`src/rtl/dmem_arbiter.sv`:
```
// Round-robin arbiter sharing the single data-memory port between the core (port 0)
// and the host/debug loader (port 1), with a per-transaction watchdog abort.
module dmem_arbiter #(
  parameter int unsigned ADDR_WIDTH = 32,
  parameter int unsigned DATA_WIDTH = 32,
  parameter int unsigned TIMEOUT    = 16
) (
  input  logic                    clk_i,
  input  logic                    rst_i,
  input  logic [ADDR_WIDTH-1:0]   m0_addr_i,
  input  logic                    m0_rden_i,
  input  logic                    m0_wren_i,
  input  logic [DATA_WIDTH/8-1:0] m0_wmask_i,
  input  logic [DATA_WIDTH-1:0]   m0_wdata_i,
  output logic                    m0_hit_o,
  output logic                    m0_err_o,
  output logic [DATA_WIDTH-1:0]   m0_rdata_o,
  input  logic [ADDR_WIDTH-1:0]   m1_addr_i,
  input  logic                    m1_rden_i,
  input  logic                    m1_wren_i,
  input  logic [DATA_WIDTH/8-1:0] m1_wmask_i,
  input  logic [DATA_WIDTH-1:0]   m1_wdata_i,
  output logic                    m1_hit_o,
  output logic                    m1_err_o,
  output logic [DATA_WIDTH-1:0]   m1_rdata_o,
  output logic [ADDR_WIDTH-1:0]   d_m_addr_o,
  output logic                    d_m_rden_o,
  output logic                    d_m_wren_o,
  output logic [DATA_WIDTH/8-1:0] d_m_wmask_o,
  output logic [DATA_WIDTH-1:0]   d_m_wdata_o,
  input  logic                    d_m_hit_i,
  input  logic [DATA_WIDTH-1:0]   d_m_rdata_i,
  output logic                    busy_o
);

  localparam int unsigned MASK_W = DATA_WIDTH / 8;
  localparam int unsigned CNT_W  = $clog2(TIMEOUT + 1);

  typedef enum logic [1:0] {
    ST_IDLE  = 2'd0,
    ST_BUSY0 = 2'd1,
    ST_BUSY1 = 2'd2
  } state_e;

  state_e              state_q, state_d;
  logic                last_q, last_d;
  logic [CNT_W-1:0]    cnt_q, cnt_d;
  logic [ADDR_WIDTH-1:0] addr_q, addr_d;
  logic                rden_q, rden_d;
  logic                wren_q, wren_d;
  logic [MASK_W-1:0]   wmask_q, wmask_d;
  logic [DATA_WIDTH-1:0] wdata_q, wdata_d;

  logic req0, req1, grant0, grant1, expire;

  assign req0   = m0_rden_i | m0_wren_i;
  assign req1   = m1_rden_i | m1_wren_i;
  // On a tie the port that did not own the previous transaction wins.
  assign grant0 = req0 & (~req1 | last_q);
  assign grant1 = req1 & ~grant0;
  assign expire = (cnt_q == CNT_W'(TIMEOUT - 1));

  assign m0_rdata_o  = d_m_rdata_i;
  assign m1_rdata_o  = d_m_rdata_i;
  assign d_m_addr_o  = addr_q;
  assign d_m_rden_o  = rden_q;
  assign d_m_wren_o  = wren_q;
  assign d_m_wmask_o = wmask_q;
  assign d_m_wdata_o = wdata_q;
  assign busy_o      = (state_q != ST_IDLE);

  always_comb begin
    state_d  = state_q;
    last_d   = last_q;
    cnt_d    = cnt_q;
    addr_d   = addr_q;
    rden_d   = rden_q;
    wren_d   = wren_q;
    wmask_d  = wmask_q;
    wdata_d  = wdata_q;
    m0_hit_o = 1'b0;
    m1_hit_o = 1'b0;
    m0_err_o = 1'b0;
    m1_err_o = 1'b0;
    case (state_q)
      ST_IDLE: begin
        // A simultaneous read+write request is issued as a write.
        if (grant0) begin
          state_d = ST_BUSY0;
          cnt_d   = '0;
          addr_d  = m0_addr_i;
          rden_d  = m0_rden_i & ~m0_wren_i;
          wren_d  = m0_wren_i;
          wmask_d = m0_wmask_i;
          wdata_d = m0_wdata_i;
        end else if (grant1) begin
          state_d = ST_BUSY1;
          cnt_d   = '0;
          addr_d  = m1_addr_i;
          rden_d  = m1_rden_i & ~m1_wren_i;
          wren_d  = m1_wren_i;
          wmask_d = m1_wmask_i;
          wdata_d = m1_wdata_i;
        end
      end
      ST_BUSY0, ST_BUSY1: begin
        // A hit arriving on the expiry cycle still completes normally.
        if (d_m_hit_i || expire) begin
          state_d = ST_IDLE;
          last_d  = (state_q == ST_BUSY1);
          cnt_d   = '0;
          addr_d  = '0;
          rden_d  = 1'b0;
          wren_d  = 1'b0;
          wmask_d = '0;
          wdata_d = '0;
          if (state_q == ST_BUSY0) begin
            m0_hit_o = d_m_hit_i;
            m0_err_o = ~d_m_hit_i;
          end else begin
            m1_hit_o = d_m_hit_i;
            m1_err_o = ~d_m_hit_i;
          end
        end else begin
          cnt_d = cnt_q + CNT_W'(1);
        end
      end
      default: state_d = ST_IDLE;
    endcase
  end

  always_ff @(posedge clk_i) begin
    if (rst_i) begin
      state_q <= ST_IDLE;
      last_q  <= 1'b1;
      cnt_q   <= '0;
      addr_q  <= '0;
      rden_q  <= 1'b0;
      wren_q  <= 1'b0;
      wmask_q <= '0;
      wdata_q <= '0;
    end else begin
      state_q <= state_d;
      last_q  <= last_d;
      cnt_q   <= cnt_d;
      addr_q  <= addr_d;
      rden_q  <= rden_d;
      wren_q  <= wren_d;
      wmask_q <= wmask_d;
      wdata_q <= wdata_d;
    end
  end

endmodule

```
`config.mk`:
```
export PLATFORM = asap7
export DESIGN_NAME = dmem_arbiter
export DESIGN_NICKNAME = d
export VERILOG_FILES = /design/src/rtl/dmem_arbiter.sv
export SDC_FILE = /design/constraint.sdc
export NUM_CORES = 1
export LEC_CHECK = 0
export BUFFER_PORTS_ARGS = -buffer_cell BUFx2_ASAP7_75t_R
export CAP_MARGIN = 20
export CORE_AREA = 1 1 14 14.2
export CORNER = TC
export DETAILED_ROUTE_END_ITERATION = 16
export DIE_AREA = 0 0 15 15.2
export HOLD_SLACK_MARGIN = 6.0
export PLACE_DENSITY = 0.78
export SLEW_MARGIN = 10
export SYNTH_ARGS = -nofsm -noshare
export SYNTH_HDL_FRONTEND = slang
export SYNTH_SLANG_ARGS = --single-unit
export TNS_END_PERCENT = 30
```
`constraint.sdc`:
```
# times in ps, capacitances in fF
create_clock -name clk_i -period 340 [get_ports clk_i]
set_input_delay 17 -clock clk_i [delete_from_list [all_inputs] [get_ports clk_i]]
set_output_delay 17 -clock clk_i [all_outputs]
set_load 1 [all_outputs]
```
; Word-level counts from Yosys, hierarchy flattened
; Index checks and enable logic that the tools add are counted.
[totals]
reg_bits = 78
input_bits = 175
out_inout_bits = 139
word_cells = 73
[classes]
add_sub_neg = 1
eq_ne = 5
mux = 38
bitwise = 12
reduce_logical = 9
[ops]
columns = op, n
row1 = $mux 32, 5
row2 = $pmux 32 s2, 2
row3 = $mux 1, 17
row4 = $mux 5, 3
row5 = $mux 4, 3
row6 = $pmux 5 s2, 1
row7 = $pmux 4 s2, 1
row8 = $mux 2, 3
row9 = $reduce_and 2->1, 3
row10 = $add 5x1->5 const B, 1
row11 = $eq 5x4->1 const B, 1
row12 = $not 1->1, 5
row13 = $and 1x1->1, 4
row14 = $pmux 1 s2, 2
row15 = $pmux 2 s2, 1
row16 = $reduce_bool 2->1, 2
row17 = $ne 3x3->1 const B, 1
row18 = $or 1x1->1, 3
row19 = $reduce_and 3->1, 1
row20 = $eq 2x1->1 const B, 1
row21 = $eq 2x2->1 const B, 1
row22 = $logic_not 2->1, 1
row23 = $ne 2x2->1 const B, 1
row24 = $reduce_or 2->1, 1
row25 = $logic_or 1x1->1, 1

; Logic depth before layout (Yosys ltp)
; Gate-level depths: netlist of run 1.
[logic_depth]
depth_word = 9
mapped_depth = 8
depth_no_buf = 5

; Worst setup path after synthesis of run 1
; No wires, ideal clock.
[synth_timing]
path_type = reg-to-reg
startpoint = reg cnt_q[0]
endpoint = reg wdata_q[3] (netlist: d_m_wdata_o[3])
setup_ps = 5.7
arrival_time_ps = 274.7
t_required_ps = 334.3
slack_ps = 59.6
path_stages_with_launch = 8
n_path_buf = 2
period_less_slack_ps = 280.4
path_cell_list = DFFHQNx1 NOR3x1 AND3x1 BUFx2 OA21x2 BUFx6f OA211x2 AO21x2
[synth_between]
elab_chain_len = 4
[synth_lines]
columns = element, line_no
row1 = start: declaration, 47  ; logic [CNT_W-1:0] cnt_q, cnt_d;
row2 = start signal: assignment, 145  ; cnt_q <= cnt_d;
row3 = $eq 5x4->1, 61  ; assign expire = (cnt_q == CNT_W'(TIMEOUT - 1));
row4 = $logic_or 1x1->1, 108  ; if (d_m_hit_i || expire) begin
row5 = $ne 2x2->1 (no line), --
row6 = $reduce_and 3->1 (no line), --
row7 = end signal: assignment, 150  ; wdata_q <= wdata_d;
row8 = end: declaration, 52  ; logic [DATA_WIDTH-1:0] wdata_q, wdata_d;
; No other way between the ends.
; A chain may end at the register's enable or synchronous reset.

; Final worst setup path of run 1
[layout_timing]
startpoint = reg state_q[0]
endpoint = reg addr_q[19] (netlist: d_m_addr_o[19])
[layout_between]
elab_chain_len = 4
word_cells_on_any_way = 9
classes_between = eq/ne (4) / mux (1) / reduce/logical (4)
[layout_lines]
columns = element, line_no
row1 = start: declaration, 45  ; state_e state_q, state_d;
row2 = start signal: assignment, 143  ; state_q <= state_d;
row3 = $eq 2x2->1 / $eq 2x1->1 (equally long branches), 85  ; case (state_q)
row4 = $reduce_or 2->1, 85
row5 = $ne 2x2->1 (no line) / $reduce_bool 2->1 (equally long branches), --
row6 = $reduce_and 3->1 (no line), --
row7 = end signal: assignment, 146  ; addr_q <= addr_d;
row8 = end: declaration, 48  ; logic [ADDR_WIDTH-1:0] addr_q, addr_d;
; Parallel ways exist; a longest one is shown, timed or not.

==> results.toml, run 1 <==
[synthesis]
synth_fp_nets = 845
synth-xor-area-share = 0.00237
synth_compound_area_frac = 0.235
avgSynthCellArea_um2 = 0.110
syn_area_um2 = 73.7
yosys_warnings = 1
ys_ff_latch = 78
synth_cell_type_count = 25
synth-adder-area-share = 0
synth-seq-area-share = 0.308
syn_inst = 670
synth_comb_area_leader = "simple AND/OR/NAND/NOR gates"
yosys.area_share.simple = 0.284

[placed_design]
port_buffers = 217
place_congestion = 0.563
placedCellCount = 882
post-place-ws_ps = 25.0
dp_hpwl_mm = 1.24
dpl_cell_area_um2 = 84.5

[cells_and_area]
final_nets = 980
final_core_util = 0.516
area_delta_synth_final_pct = 17.5
diodes = 0
design_area_um2 = 86.6
drive_above_1_share = 0.667
instances_no_fill = 904

[setup_path]
r2r_end = "d_m_addr_o[19]"
r2r_slack_ps = 10
start_kind = "flip-flop"
cp-startpoint = "state_q[0]"
crit_fanout = 35
cp_slowest_cell = "DFFHQNx1"
crit_type = "flip-flop to flip-flop"
cp.required_ps = 398
crit_path_end_kind = "flip-flop"
critical_path.cell_chain = "XNOR2x1 -> OR2x2 -> OA21x2 -> BUFx3 -> OA211x2 -> AO21x2"
reg2reg_depth = 6
max_stage_delay_ps = 84
critPathArrivalTime_ps = 388
worstReg2RegStart = "state_q[0]"
crit_end = "d_m_addr_o[19]"

[clocking]
clock_path_buffers = 2
cts_resized = 0
cts_root_buf = "BUFx4"
clk_pin_slew_ps = 23
htreeDepth = 3
cts_tree = "built"
cts_buffers = 9
insertion_delay_ps = 63
postCtsSetupBuffers = 0
clock-sinks = 78

[drt]
wl_m2_um = 617
first_iter_violations = 154
drc_errors = 0
firstDrtPassIters = 4
final_antenna_net_count = 0
wl_m3_um = 704
wl_m4_um = 216
wl_mm = 1.68
vias_per_cell = 6.32
wire_per_inst_um = 1.85
num_vias = 5712

[floorplan]
rows = 48
dieArea_um2 = 228
die_x_um = 15
core_um2 = 168
die_y_um = 15.2
num_io_pins = 314
start_util = 0.439

[power_and_ir_drop]
ir_worst_vdd_mv = 2.41
power_frac_seq = 0.439
power.switching_mw = 0.235
clockPowerShare = 0.209
power_density_nw_per_um2 = 9240
p_int_mw = 0.566
pwr-share-comb = 0.352
switching_share = 0.294
leakage_nw = 82.2

[global_route]
grt_max_degree = 70
grt_usage = 0.0886
grt_overflow = 0
grt_pass1_wl_mm = 2.61
grt_pass1_vias = 5643

[sta]
tns_ps = 0
period_share = 0.970
rsz0062_at_grt = "no"
skew_ps = 3.57
slew_violations = 0
slew_headroom = 0.498
setup_viol_count_final = 0
post-route-min-period_ps = 330
worst_slew_pin_slew_ps = 161
setup_ws_ps = 10.3
clock.fmax_mhz = 3030
hold_viol_final = 0

[status]
status = "finished clean"

[flow_run]
drv_cap = 0

[min_path]
min_path_type = "input pin to flip-flop"
==> worst max-delay path, delay by kind of cell (launching register included) <==
| kind | cells | cell delay, ps |
|---|---|---|
| XOR/XNOR | 1 | 38 |
| AO/OA/AOI/OAI | 3 | 114 |
| flip-flops | 1 | 84 |
| buffers and inverters | 1 | 35 |
| AND/OR/NAND/NOR | 1 | 40 |
==> sequential cells by signal (all words and copies together) (netlist names) <==
| signal | count |
|---|---|
| d_m_wdata_o | 32 |
| d_m_wren_o | 1 |
| d_m_rden_o | 1 |
| last_q | 1 |
| cnt_q | 5 |
| state_q | 2 |
| d_m_addr_o | 32 |
| d_m_wmask_o | 4 |
==> cell usage in the layout (no fill, tap or decap) <==
cell	synthesis	final
AOI21x1	1	1
INVx1	81	81
NAND2x1	3	3
BUFx2	103	225
AND2x2	138	138
OR4x1	1	1
BUFx6f	10	1
NAND2x2	1	1
NOR2x1	76	76
DFFHQNx1	78	78
XNOR2x1	1	1
AO22x1	1	1
BUFx4	0	9
AO21x1	8	8
OA33x2	2	2
BUFx3	1	13
AND4x1	2	2
OA211x2	68	68
AND3x1	7	7
AO32x1	1	1
OR2x2	4	4
NOR3x1	1	1
OAI21x1	4	4
BUFx10	0	1
AO21x2	67	67
OA21x2	7	7
OR3x1	4	4
BUFx4f	0	3
==> Yosys cell counts <==
cell type | number | area share
AND2x2 | 138 | 0.16
AND3x1 | 7 | 0.0083
AND4x1 | 2 | 0.0028
AO21x1 | 8 | 0.0095
AO21x2 | 67 | 0.093
AO22x1 | 1 | 0.0018
AO32x1 | 1 | 0.0016
AOI21x1 | 1 | 0.0016
BUFx2 | 103 | 0.10
BUFx3 | 1 | 0.0012
BUFx6f | 10 | 0.020
DFFHQNx1 | 78 | 0.31
INVx1 | 81 | 0.048
NAND2x1 | 3 | 0.0036
NAND2x2 | 1 | 0.0020
NOR2x1 | 76 | 0.090
NOR3x1 | 1 | 0.0022
OA211x2 | 68 | 0.11
OA21x2 | 7 | 0.0097
OA33x2 | 2 | 0.0040
OAI21x1 | 4 | 0.0063
OR2x2 | 4 | 0.0047
OR3x1 | 4 | 0.0047
OR4x1 | 1 | 0.0014
XNOR2x1 | 1 | 0.0024
==> power by group through the flow <==
stage,registers [mW],logic (mW),clock network [mW]
6_report,0.352,0.282,0.167
5_1_grt,0.354,0.297,0.180
4_1_cts,0.352,0.285,0.171
3_5_place_dp,0.363,0.281,0
3_3_place_gp,0.363,0.280,0
2_1_floorplan,0.359,0.231,0
==> metal layers <==
metal / global-route usage / share of wire
M6: 0.00831 / 0.0084
M3: 0.160 / 0.42
M7: 0 / 0
M2: 0.190 / 0.37
M5: 0.0361 / 0.073
M4: 0.0460 / 0.13
==> final cells by class <==
class	count	area, um^2
multi-input combinational	397	38.4
timing repair buffer	238	17.6
inverter	81	3.54
clock buffer	14	1.55
fill	935	81.3
tap	96	2.80
sequential	78	22.7
==> how the worst min path moves through the flow <==
stage | from | endpoint | depth (start not counted) | slack, ps
2_1_floorplan | m0_wren_i | d_m_wren_o | 3 | 39
3_3_place_gp | d_m_rdata_i[20] | m0_rdata_o[20] | 0 | 34
3_5_place_dp | d_m_rdata_i[20] | m0_rdata_o[20] | 0 | 34
4_1_cts | m0_wren_i | d_m_wren_o | 5 | 8
5_1_grt | m0_wren_i | d_m_wren_o | 5 | 8
6_report | m0_wren_i | d_m_wren_o | 5 | 11
==> logic make-up (layout without fill, tap and decap cells) <==
logic type	count (synthesis)	count (layout)
DFF	78	78
and+or+nand+nor	237	237
xor gates and xnor gates	1	1
AOI/OAI and AO/OA	159	159
buffers and inverters	195	333
==> repair_timing <==
action | CTS | global route
hold endpoints to repair | 11 | 0
hold buffers | 8 | 0
setup endpoints to repair | 0 | 0
==> per-stage QoR <==
| stage | total power, mW | hold WS [ps] |
|---|---|---|
| floorplan | 0.590 | 39.4 |
| global placement | 0.643 | 34.0 |
| detailed placement | 0.645 | 34.0 |
| CTS | 0.807 | 7.65 |
| global route | 0.831 | 8.21 |
| finish | 0.801 | 10.5 |
No activity file was read; power rests on OpenSTA's default activity.
==> inputs of run 2 (changes only) <==
- CELL_PAD_IN_SITES_DETAIL_PLACEMENT: not set -> 1
- CELL_PAD_IN_SITES_GLOBAL_PLACEMENT: not set -> 1
- CORE_AREA: 1 1 14 14.2 -> 1 1 15.9 16.1
- DIE_AREA: 0 0 15 15.2 -> 0 0 16.9 17.1
- PLACE_DENSITY: 0.78 -> not set
- PLACE_DENSITY_LB_ADDON: not set -> 0.1
==> run 2 against run 1 <==
  * Via count increased by 2.7%
  * Clock-buffer cell count fell by 2
  * Register-to-register slack improved by 19 ps
  * Global-route usage is 0.64 points lower
  * Combinational power grew 2%
  * Sequential share of layout area down 0.13 points
  * Wire length increased by 18%
  * Clock skew is 1.5 ps higher
  * Cell area is 0.49% higher
  * First-iteration DRC count decreased by 25%
  * Core utilization down 12 points
  * Highest routed layer unchanged
==> results.toml, run 2 (synthesized netlist as in run 1, its figures left out) <==
[cells_and_area]
instances_no_fill = 919
final_nets = 980
final_common_cell = "BUFx2"
area_delta_synth_final_pct = 18.1
fillers = 1521
mostFrequentLayoutCells = "BUFx2, AND2x2, INVx1"
drive_above_1_share = 0.667
diodes = 0

[global_route]
grt_max_degree = 49
grt_overflow = 0
grt_pass1_wl_mm = 3.06
grt_pass1_vias = 6128
grt_usage = 0.0822

[clocking]
cts_tree = "built"
hold_buffers = 6
insertion_delay_ps = 65
cts_root_buf = "BUFx4"
clock_path_buffers = 2
cts_buffers = 9
cts_resized = 0
postCtsSetupBuffers = 0
clock-sinks = 78
clk_pin_slew_ps = 25
htreeDepth = 3

[sta]
rsz0062_at_grt = "no"
worst_slew_pin_slew_ps = 122
hold_viol_final = 0
slew_headroom = 0.618
clock.fmax_mhz = 3220
tns_ps = 0
slew_violations = 0
post-route-min-period_ps = 311
hold_ws_ps = 13.5
skew_ps = 5.04
period_share = 0.913
setup_viol_count_final = 0

[drt]
vias_per_cell = 6.38
drc_errors = 0
firstDrtPassIters = 4
final_antenna_net_count = 0
wl_mm = 1.98
wire_per_inst_um = 2.16
num_vias = 5866
wl_m4_um = 188
first_iter_violations = 115
wl_m2_um = 799
wl_m3_um = 868
top_layer = "M6"

[setup_path]
r2r_end = "d_m_wdata_o[18]"
crit_end = "d_m_wdata_o[18]"
cp.required_ps = 401
cp_slowest_cell = "DFFHQNx1"
crit_path_end_kind = "flip-flop"
max_stage_delay_ps = 69
start_kind = "flip-flop"
critPathArrivalTime_ps = 371
reg2reg_depth = 7
critical_path.cell_chain = "BUFx3 -> NAND2x2 -> OA21x2 -> OA21x2 -> BUFx3 -> OA211x2 -> AO21x2"
r2r_slack_ps = 29
cp-startpoint = "state_q[0]"
crit_type = "flip-flop to flip-flop"
worstReg2RegStart = "state_q[0]"
crit_fanout = 36

[placed_design]
port_buffers = 217
place_congestion = 0.551
placedCellCount = 898
dp_hpwl_mm = 1.47

[floorplan]
num_io_pins = 314
die_x_um = 16.9
rows = 55
start_util = 0.334
core_um2 = 221
die_y_um = 17.1
dieArea_um2 = 289

[power_and_ir_drop]
leakage_nw = 82.3
power_frac_seq = 0.434
switching_share = 0.307
power.switching_mw = 0.248
clockPowerShare = 0.207
ir_worst_vdd_mv = 2.27
power_density_nw_per_um2 = 9270
p_int_mw = 0.559
pwr-share-comb = 0.358

[status]
status = "finished clean"

[min_path]
min_path_type = "input pin to flip-flop"

[flow_run]
drv_cap = 0
==> run 2: worst min-delay path by stage <==
stage                               start             end  slack [ps]  depth (start not counted)
after floorplan                 m0_wren_i      d_m_wren_o          39                          3
after global placement    d_m_rdata_i[11]  m0_rdata_o[11]          34                          0
after detailed placement  d_m_rdata_i[11]  m0_rdata_o[11]          34                          0
after CTS                       d_m_hit_i        cnt_q[3]          10                          4
after global routing            d_m_hit_i        cnt_q[3]          11                          4
final                           d_m_hit_i        cnt_q[3]          14                          4
==> run 2: layout make-up <==
type | count | area [um^2] | share of cell area
Timing Repair Buffer | 238 | 17.6 | 0.203
Inverter | 81 | 3.54 | 0.0407
Clock inverter | 3 | 0.219 | 0.00251
Clock buffer | 12 | 1.31 | 0.0151
Tap cell | 110 | 3.21 | 0.0368
Sequential cell | 78 | 22.7 | 0.261
Multi-Input combinational cell | 397 | 38.4 | 0.441
==> run 2: critical path, delay by kind of cell (launching register included) <==
| kind | cells | cell delay, ps |
|---|---|---|
| AO/OA/AOI/OAI | 4 | 147 |
| buffers and inverters | 2 | 71 |
| flip-flops | 1 | 69 |
| AND/OR/NAND/NOR | 1 | 13 |
==> run 2: power by group through the flow <==
| stage | clock network, mW | logic [mW] | registers (mW) |
|---|---|---|---|
| 2_1_floorplan | 0 | 0.231 | 0.359 |
| 3_3_place_gp | 0 | 0.289 | 0.362 |
| 3_5_place_dp | 0 | 0.290 | 0.362 |
| 4_1_cts | 0.171 | 0.293 | 0.351 |
| 5_1_grt | 0.180 | 0.306 | 0.353 |
| 6_report | 0.167 | 0.289 | 0.350 |
==> run 2: per-stage QoR <==
step,area (um^2),total power [mW],utilization,setup WS [ps]
6_report,87.1,0.807,0.395,29.4
5_1_grt,87.1,0.839,0.395,18.3
4_1_cts,87.1,0.815,0.395,31.7
3_5_place_dp,85.1,0.653,0.386,38.1
3_3_place_gp,85.1,0.652,0.386,40.2
2_1_floorplan,73.7,0.590,-,59.6
==> run 2: routing by layer <==
| layer | GRT usage | up-vias |
|---|---|---|
| M1 | - | 2339 |
| M2 | 0.179 | 2978 |
| M3 | 0.153 | 328 |
| M4 | 0.0360 | 203 |
| M5 | 0.0353 | 18 |
| M6 | 0.00153 | 0 |
| M7 | 0 | - |
==> inputs of run 3 (changes only) <==
- ABC_AREA: not set -> 1
- CORE_AREA: 1 1 15.9 16.1 -> 1 1 16.9 17.1
- DIE_AREA: 0 0 16.9 17.1 -> 0 0 17.9 18.1
==> run 3 against run 2 <==
  * The run now ends with negative setup slack unresolved
  * Non-clock buffer count up 168
  * Setup slack worse by 41 ps
  * Clock power grew 8%
  * Total power up 72%
  * Clock skew down 1.6 ps
  * Sequential share of layout area decreased by 7.2 points
  * Synthesized cell count grew 13%
  * Largest power group is now combinational logic
  * Critical path depth rose by 1
  * Maximum frequency down 12%
  * Wire length up 16%
  * Area after synthesis grew 28%
  * Critical endpoint is now d_m_addr_o[7]
  * Cell area up 38%
==> results.toml, run 3 <==
[status]
status = "complete, but fails checks"
violations = "negative setup slack"

[sta]
slew_violations = 0
clock.fmax_mhz = 2840
setup_viol_count_final = 14
slew_headroom = 0.226
skew_ps = 3.45
setup_ws_ps = -11.6
period_share = 1.03
tns_ps = -100
hold_ws_ps = 11.2
post-route-min-period_ps = 352
rsz0062_at_grt = "no"
hold_viol_final = 0
worst_slew_pin_slew_ps = 248

[clocking]
clk_pin_slew_ps = 23
postCtsSetupBuffers = 0
clock_path_buffers = 2
clock-sinks = 78
cts_root_buf = "BUFx4"
cts_buffers = 9
insertion_delay_ps = 63
cts_tree = "built"
htreeDepth = 3

[drt]
wl_mm = 2.30
wl_m4_um = 197
drc_errors = 0
firstDrtPassIters = 2
vias_per_cell = 6.33
first_iter_violations = 67
wl_m3_mm = 1.13
wire_per_inst_um = 1.96
top_layer = "M6"
num_vias = 7443
wl_m2_um = 848
final_antenna_net_count = 0

[power_and_ir_drop]
power_frac_seq = 0.278
clockPowerShare = 0.130
ir_worst_vdd_mv = 8.36
leakage_nw = 101
power_density_nw_per_um2 = 11500
pwr-share-comb = 0.592
power.switching_mw = 0.620
switching_share = 0.447
p_int_mw = 0.766

[floorplan]
num_io_pins = 314
dieArea_um2 = 324
rows = 59
die_y_um = 18.1
start_util = 0.375
die_x_um = 17.9
core_um2 = 252

[setup_path]
critPathArrivalTime_ps = 412
max_stage_delay_ps = 61
crit_type = "flip-flop to flip-flop"
crit_path_end_kind = "flip-flop"
cp_slowest_cell = "DFFHQNx1"
cp.required_ps = 401
critical_path.cell_chain = "OAI21x1 -> BUFx10 -> NAND3x1 -> AOI21x1 -> BUFx2 -> NAND2x1 -> AOI21x1 -> BUFx2"
crit_fanout = 71
start_kind = "flip-flop"
path_buf_inv = 3
path_delay_family = "buffers and inverters"

[placed_design]
place_congestion = 0.537
placedCellCount = 987
port_buffers = 217
post-place-ws_ps = 30.4
dp_hpwl_mm = 1.68

[synthesis]
synth_cell_type_count = 23
synth_top_area_frac = 0.241
yosys_warnings = 1
synthFlopType = "DFFHQNx1"
synth_most_common_cell = "AOI21x1"
avgSynthCellArea_um2 = 0.125
synth_fp_nets = 933
netlist.top_cell.by_area = "DFFHQNx1"
async_reset_ff_frac = 0
synth_common_cells = "AOI21x1, BUFx2, DFFHQNx1, INVx1, NAND2x1"
synthTopCellsByArea = "DFFHQNx1, AOI21x1, NAND3x1, NAND2x2, OAI21x1"
syn_inst = 758
synth-seq-area-share = 0.241
syn_area_um2 = 94.5
ys_ff_latch = 78

[min_path]
min_path_type = "input pin to flip-flop"

[cells_and_area]
area_delta_synth_final_pct = 27.0
instances_no_fill = 1175
mostFrequentLayoutCells = "BUFx2, AOI21x1, INVx1, NAND2x1, DFFHQNx1"
multi_input_area_um2 = 57.5
fillers = 1822
seqCellArea_um2 = 22.8
diodes = 0
drive_above_1_share = 0.488
final_nets = 1227
final_common_cell = "BUFx2"
final_core_util = 0.476

[flow_run]
drv_cap = 0

[global_route]
grt_usage = 0.0888
grt_overflow = 0
grt_pass1_vias = 7875
grt_pass1_wl_mm = 3.77
grt_max_degree = 72
[run 3: power by group through the flow]
stage | clock network (mW) | logic (mW) | registers, mW
floorplan | 0 | 0.642 | 0.396
global placement | 0 | 0.727 | 0.397
detailed placement | 0 | 0.733 | 0.398
CTS | 0.186 | 0.828 | 0.385
global route | 0.194 | 0.867 | 0.387
finish | 0.181 | 0.821 | 0.385
[run 3: cells by family (layout without fill, tap and decap cells)]
| kind of cell | after synthesis | in the layout | synth area share |
|---|---|---|---|
| AND/OR/NAND/NOR | 246 | 246 | 0.328 |
| flip-flops | 78 | 78 | 0.241 |
| buffers and inverters | 206 | 505 | 0.151 |
| XOR/XNOR | 1 | 1 | 0.00185 |
| AO/OA/AOI/OAI | 227 | 227 | 0.279 |
[run 3: what timing repair did]
action,4_1_cts,5_1_grt
setup endpoints to repair,0,9
hold buffers,171,1
hold endpoints to repair,72,1
resized for setup,0,1
[run 3: metrics by stage]
stage | power (mW) | instance area (um^2)
2_1_floorplan | 1.04 | 94.5
3_3_place_gp | 1.12 | 106
3_5_place_dp | 1.13 | 106
4_1_cts | 1.40 | 120
5_1_grt | 1.45 | 120
6_report | 1.39 | 120
[run 3: final cells by class]
cell class | count | share of cell area
clock buffer | 14 | 0.0132
clock inverter | 2 | 0.00121
inverter | 83 | 0.0314
multi-input combinational | 474 | 0.479
sequential | 78 | 0.190
tap | 118 | 0.0287
timing repair buffer | 406 | 0.257
[run 3: layer usage]
| layer | track usage | vias up |
|---|---|---|
| M7 | 0 | - |
| M6 | 0.00190 | 0 |
| M5 | 0.0268 | 27 |
| M4 | 0.0370 | 191 |
| M3 | 0.188 | 347 |
| M2 | 0.180 | 3917 |
| M1 | - | 2961 |
[run 3: worst paths after layout]
| kind | startpoint | endpoint | slack (ps) | cells past startpoint |
|---|---|---|---|---|
| setup reg to reg | last_q | d_m_addr_o[7] | -12 | 8 |
| hold / removal | m0_addr_i[21] | d_m_addr_o[21] | 11 | 5 |
| hold reg to reg | last_q | last_q | 68 | 3 |
| setup / recovery | last_q | d_m_addr_o[7] | -12 | 8 |
[run 3: worst reg2reg max path, stage by stage, from the launching register on]
cell,delay (ps)
DFFHQNx1,61
OAI21x1,23
BUFx10,47
NAND3x1,125
AOI21x1,18
BUFx2,25
NAND2x1,14
AOI21x1,12
BUFx2,25
